$ cat src/rtl/wl_pkg.sv
// Shared definitions for the wl_skid two-entry skid buffer.
//   wl_state_e : occupancy state (empty / one word / two words)
//   Cnt*       : encodings presented on the cnt output
//   state_cnt  : maps a state onto its cnt encoding
package wl_pkg;

    typedef enum logic [1:0] {
        StEmpty = 2'b00,
        StBusy  = 2'b01,
        StFull  = 2'b10
    } wl_state_e;

    localparam logic [1:0] CntEmpty = 2'd0;
    localparam logic [1:0] CntBusy  = 2'd1;
    localparam logic [1:0] CntFull  = 2'd2;

    function automatic logic [1:0] state_cnt(wl_state_e st);
        logic [1:0] c;
        c = CntEmpty;
        unique case (st)
            StEmpty: c = CntEmpty;
            StBusy:  c = CntBusy;
            StFull:  c = CntFull;
            default: c = CntEmpty;
        endcase
        return c;
    endfunction

endpackage

$ cat src/rtl/wl_skid.sv
// Two-entry skid buffer with fully registered handshake outputs.
// A main register drives m_data; a skid register catches the one word that
// can arrive while downstream stalls. s_ready and m_valid come straight from
// flops, so there is no combinational path from m_ready to s_ready.
//
// Ports
//   clk      : clock, all state changes on its rising edge
//   rst      : synchronous active-high reset
//   s_valid  : upstream word valid
//   s_ready  : buffer can accept (registered)
//   s_data   : upstream payload, DW bits
//   m_valid  : downstream word valid (registered)
//   m_ready  : downstream accepts
//   m_data   : downstream payload (registered)
//   cnt      : words held, 0..2
module wl_skid
    import wl_pkg::*;
#(
    parameter int unsigned DW = 8
) (
    input  logic          clk,
    input  logic          rst,
    input  logic          s_valid,
    output logic          s_ready,
    input  logic [DW-1:0] s_data,
    output logic          m_valid,
    input  logic          m_ready,
    output logic [DW-1:0] m_data,
    output logic [1:0]    cnt
);

    wl_state_e     state_q, state_d;
    logic [DW-1:0] main_q, main_d;
    logic [DW-1:0] skid_q, skid_d;
    logic          s_ready_q;
    logic          m_valid_q;
    logic [1:0]    cnt_q;

    logic accept;
    logic deliver;

    // Handshakes use the registered flags, so s_ready stays low for the
    // first cycle out of reset even though the state is already empty.
    assign accept  = s_valid & s_ready_q;
    assign deliver = m_valid_q & m_ready;

    always_comb begin
        state_d = state_q;
        main_d  = main_q;
        skid_d  = skid_q;
        unique case (state_q)
            StEmpty: begin
                if (accept) begin
                    main_d  = s_data;
                    state_d = StBusy;
                end
            end
            StBusy: begin
                if (accept && deliver) begin
                    main_d = s_data;
                end else if (accept) begin
                    skid_d  = s_data;
                    state_d = StFull;
                end else if (deliver) begin
                    // main keeps its last value; m_data is don't-care now
                    state_d = StEmpty;
                end
            end
            StFull: begin
                // s_ready is low here, so s_valid/s_data play no part
                if (deliver) begin
                    main_d  = skid_q;
                    state_d = StBusy;
                end
            end
            default: begin
                state_d = StEmpty;
            end
        endcase
    end

    // Output flags are computed from the next state so they line up with
    // the state register after every edge.
    always_ff @(posedge clk) begin
        if (rst) begin
            state_q   <= StEmpty;
            main_q    <= '0;
            skid_q    <= '0;
            s_ready_q <= 1'b0;
            m_valid_q <= 1'b0;
            cnt_q     <= CntEmpty;
        end else begin
            state_q   <= state_d;
            main_q    <= main_d;
            skid_q    <= skid_d;
            s_ready_q <= (state_d != StFull);
            m_valid_q <= (state_d != StEmpty);
            cnt_q     <= state_cnt(state_d);
        end
    end

    assign s_ready = s_ready_q;
    assign m_valid = m_valid_q;
    assign m_data  = main_q;
    assign cnt     = cnt_q;

endmodule
$ cat config.mk
export PLATFORM = ihp-sg13g2
export DESIGN_NAME = wl_skid
export DESIGN_NICKNAME = d
export VERILOG_FILES = /design/src/rtl/wl_pkg.sv /design/src/rtl/wl_skid.sv
export SDC_FILE = /design/constraint.sdc
export NUM_CORES = 1
export LEC_CHECK = 0
export BUFFER_PORTS_ARGS = -buffer_cell sg13g2_buf_4
export CORE_MARGIN = 30
export CORE_UTILIZATION = 49
export DETAILED_ROUTE_END_ITERATION = 7
export MAX_ROUTING_LAYER = Metal4
export PLACE_DENSITY = 0.77
export SLEW_MARGIN = 10
export SYNTH_ARGS = -nofsm -noshare
export SYNTH_HDL_FRONTEND = slang
export SYNTH_SLANG_ARGS = --single-unit
$ cat constraint.sdc
create_clock -name clk -period 1 [get_ports clk]
set_clock_uncertainty 0.15 [all_clocks]
set_input_delay 0.2 -clock clk [delete_from_list [all_inputs] [get_ports clk]]
set_output_delay 0.2 -clock clk [all_outputs]
set_load 0.02 [all_outputs]
# After elaboration in Yosys (flattened, before gate mapping)
# Index checks and enable logic that the tools add are counted.
# classes
muxes,11
reduce_logical,6
eq_ne,8
bitwise,3
# ops
cell,n
$mux 8,3
$pmux 8 s3,1
$mux 2,5
$ne 2x2->1 const B,4
$pmux 2 s3,1
$eq 2x1->1 const B,2
$eq 2x2->1 const B,2
$pmux 2 s2,1
$reduce_and 4->1,1
$reduce_and 3->1,1
$reduce_bool 3->1,1
$and 1x1->1,2
$logic_not 2->1,1
$reduce_bool 2->1,1
$logic_and 1x1->1,1
$not 1->1,1
# totals
inputBits,12
out_inout_bits,12
wordCells,34
reg_bits,22

# Logic depth before layout (Yosys ltp)
# logic_depth
depth_word,7
depth_mapped,5
ltp_nobuf,4

# Least setup slack after synthesis
# OpenSTA, ideal clock, no wires.
# synth_timing
path_kind,register to register
from,register m_valid_q (netlist: m_valid)
to,register main_q[0] (netlist: m_data[0])
slack_ps,-95
period_less_slack_ps,1095
path_stages_with_launch,6
t_required_ps,728
t_arrival_ps,823
path_cell_list,dfrbpq_1 > nand2_2 > and2_1 > o21ai_1 > buf_4 > mux2_1
# synth_between
elab_chain_cells,4
elab_cells_between_ends,5
cone_classes,2 x eq/ne; 1 x bitwise; 2 x reduce/logical
# synth_rtl
element,line,source
from (decl),wl_skid.sv:36,logic m_valid_q;
from (signal assigned),wl_skid.sv:97,m_valid_q <= (state_d != StEmpty);
$and 1x1->1 (*),wl_skid.sv:45,assign deliver = m_valid_q & m_ready;
$logic_and 1x1->1,wl_skid.sv:59,if (accept && deliver) begin
$ne 2x2->1 (no line),-,
$reduce_and 4->1 (no line) (*),-,
to (signal assigned),wl_skid.sv:94,main_q <= main_d;
to (decl),wl_skid.sv:33,"logic [DW-1:0] main_q, main_d;"
# Every way passes the cells marked *; elsewhere a longest branch is shown, timed or not.
# A chain may end at the register's enable or synchronous reset.

# Worst setup path after layout
# layout_timing
from,register state_q[0]
to,register main_q[5] (netlist: m_data[5])
# layout_between
elab_chain_cells,3
elab_cells_between_ends,9
cone_classes,5 x eq/ne; 1 x mux; 3 x reduce/logical
# layout_rtl
element,line,source
from (decl),wl_skid.sv:32,"wl_state_e state_q, state_d;"
from (signal assigned),wl_skid.sv:86,state_q <= StEmpty;
from (signal assigned),wl_skid.sv:93,state_q <= state_d;
$eq 2x1->1 (tied with other cells),wl_skid.sv:51,unique case (state_q)
$ne 2x2->1 (no line) or $reduce_bool 3->1 (tied branches),-,
$reduce_and 4->1 (no line),-,
# Several ways; a longest one is shown, not always the timed one.

==> flow_metrics.tcl <==
set metrics [dict create \
    ir_drop_v 0.00358 \
    io-pin-count 24 \
    synth-seq-cells 22 \
    drt_iter0_drc 54 \
    dp_cells 174 \
    tightest_slew_ps 162 \
    taps 0 \
    crit_arrival_ps 1000 \
    overflow 0 \
    cts_buffers 5 \
    clock_path_buffers 2 \
    antenna_found_initial 0 \
    first_pass_iters 4 \
    ys_warn_count 1 \
    cts_root_buffer "buf_2" \
    fin_nets 210 \
    start_kind "flop" \
    grt_usage_pct 5.42 \
    via_per_inst 5.22 \
    place_area_sq_um 2590 \
    cpPeakStageDelay_ps 220 \
    cts_tree "built" \
    wl_um 4370 \
    htree_levels 2 \
    path_cells "nand2b_1 -> or2_1 -> o21ai_1 -> buf_8 -> mux2_1" \
    synth_area_sq_um 1980 \
    end_kind "flop" \
    drc_errors 0 \
    fin_ws_ps -72.0 \
    syn_area_per_cell_sq_um 16.7 \
    grt_pass1_vias 1014 \
    start_util_pct 51.8 \
    finalCriticalPeriod_ps 1070 \
    critPathMaxFanout 8 \
    cts_num_sinks 22 \
    power_leakage_nw 77.0 \
    power_density_nw_per_um2 602 \
    port_buffers 23 \
    rsz0062_at_grt "yes" \
    power.total_mw 1.80 \
    ys_types 23 \
    max_cap_violations 0 \
    status "complete, but fails checks" \
    path_class "reg -> reg" \
    maxSlewHeadroom_pct 93.6 \
    final.period_utilization_pct 107 \
    place_hpwl_um 3160 \
    seq_area_frac_synth_pct 54.3 \
    core_sq_um 3830 \
    clk_pin_slew_worst_paths_ps 80 \
    place_congestion 0.599 \
    fp.dieH_um 124 \
    worst_ep_required_time_ps 930 \
    grt_pass1_wl_um 6510 \
    syn_inst 119 \
    ant_nets 0 \
    vias 1039 \
    setup_violations 16 \
    hp-class "in -> reg" \
    drive_above_1_share_pct 32.7 \
    finalHoldViolCount 0 \
    layout_common_cells "buf_4, nand2_1, tiehi" \
    final_common_cell "buf_4" \
    worstSkewPairLatency_ps 210 \
    drv_fanout 0 \
    die_w_um 124 \
    grt_max_degree 9 \
    insertedDiodeCount 0 \
    num_rows 16 \
    holdWs_ps 23.4 \
    max_freq_mhz 933 \
    dieArea_sq_um 15300 \
    synthToLayoutAreaGrowth_pct 50.5 \
    drv_slew 0 \
    layoutNonFillerInstCount 199 \
    violations "setup timing" \
    cp_slowest_cell "dfrbpq_2" \
    wl_per_cell_um 22.0 \
    final_area_sq_um 2980 \
]
where the power goes:
part	internal, mW	switching [mW]	total [mW]
logic	0.135	0.108	0.243
registers	1.23	0.0132	1.24
clock network	0.117	0.195	0.312
per-stage QoR:
stage	worst slack [ps]	setup TNS (ps)	util, %
floorplan	-49.5	-396	-
global placement	-81.6	-1190	67.7
detailed placement	-116	-1640	67.7
CTS	-47.3	-416	74.8
global route	-116	-1650	77.9
finish	-72.0	-809	77.9
kinds of logic after synthesis:
kind of cell           count (synthesis)  share of synthesized area, %
AND/OR/NAND/NOR                       55                          22.7
flip-flops                            22                          54.3
multiplexers                           8                          7.32
AO/OA/AOI/OAI                         25                          11.9
buffers and inverters                  8                          3.39
other                                  1                         0.366
metal layers:
metal	global-route usage [%]	vias to the layer above	wire length (um)	part of all wire, %
Metal1	-	547	-	-
Metal2	10.9	452	2510	57
Metal3	5.41	40	1730	39
Metal4	0	0	136	3.1
Metal5	-	-	0	0
registers in the layout, indices dropped and copies added (netlist names):
name,count
m_valid,1
s_ready,1
skid_q,8
cnt,2
m_data,8
state_q,2
critical path, delay by kind of cell (launching register included):
family	cells	cell delay, ps
simple gates	2	230
flops	1	220
mux	1	160
buf+inv	1	130
compound gates	1	70
what timing repair did:
action / in CTS / in global routing
endpoints found under the setup margin: 19 / 21
hold buffers: 2 / 5
endpoints found under the hold margin: 2 / 5
resized for setup: 18 / 7
pin swaps: 12 / 5
setup buffers: 8 / 2
cell type report:
type / instances / area [sq um]
sequential: 22 / 1090
multi-input combinational: 88 / 916
fill: 162 / 847
timing repair buffer: 58 / 755
tie: 22 / 160
clock buffer: 6 / 52.6
clock inverter: 2 / 10.9
inverter: 1 / 5.44
synthesized netlist by cell type:
| cell type | instances | area, sq um |
|---|---|---|
| nor2b_2 | 1 | 12.7 |
| inv_1 | 1 | 5.44 |
| and2_1 | 1 | 9.07 |
| a22oi_1 | 1 | 10.8 |
| buf_4 | 1 | 14.5 |
| nand2_1 | 34 | 247 |
| nand2b_1 | 1 | 9.07 |
| nor2b_1 | 10 | 90.7 |
| mux2_1 | 8 | 145 |
| dfrbpq_1 | 22 | 1080 |
| tiehi | 1 | 7.26 |
| nor2_1 | 2 | 14.5 |
| nand4_1 | 1 | 10.9 |
| a21o_1 | 2 | 25.4 |
| buf_2 | 2 | 18.1 |
| buf_1 | 4 | 29.0 |
| or2_1 | 1 | 9.07 |
| a21oi_1 | 19 | 172 |
| nand3_1 | 1 | 9.07 |
| nand2_2 | 1 | 10.9 |
| o21ai_1 | 3 | 27.2 |
| and4_1 | 1 | 14.5 |
| nand3b_1 | 1 | 12.7 |
worst paths after layout:
| path | from | endpoint | slack (ps) | cells past startpoint |
|---|---|---|---|---|
| max | state_q[0] | m_data[5] | -70 | 5 |
| min | s_data[4] | skid_q[4] | 20 | 3 |
| max reg2reg | state_q[0] | m_data[5] | -70 | 5 |
| min reg2reg | skid_q[6] | skid_q[6] | 170 | 2 |
(Power assumes the default switching activity.)
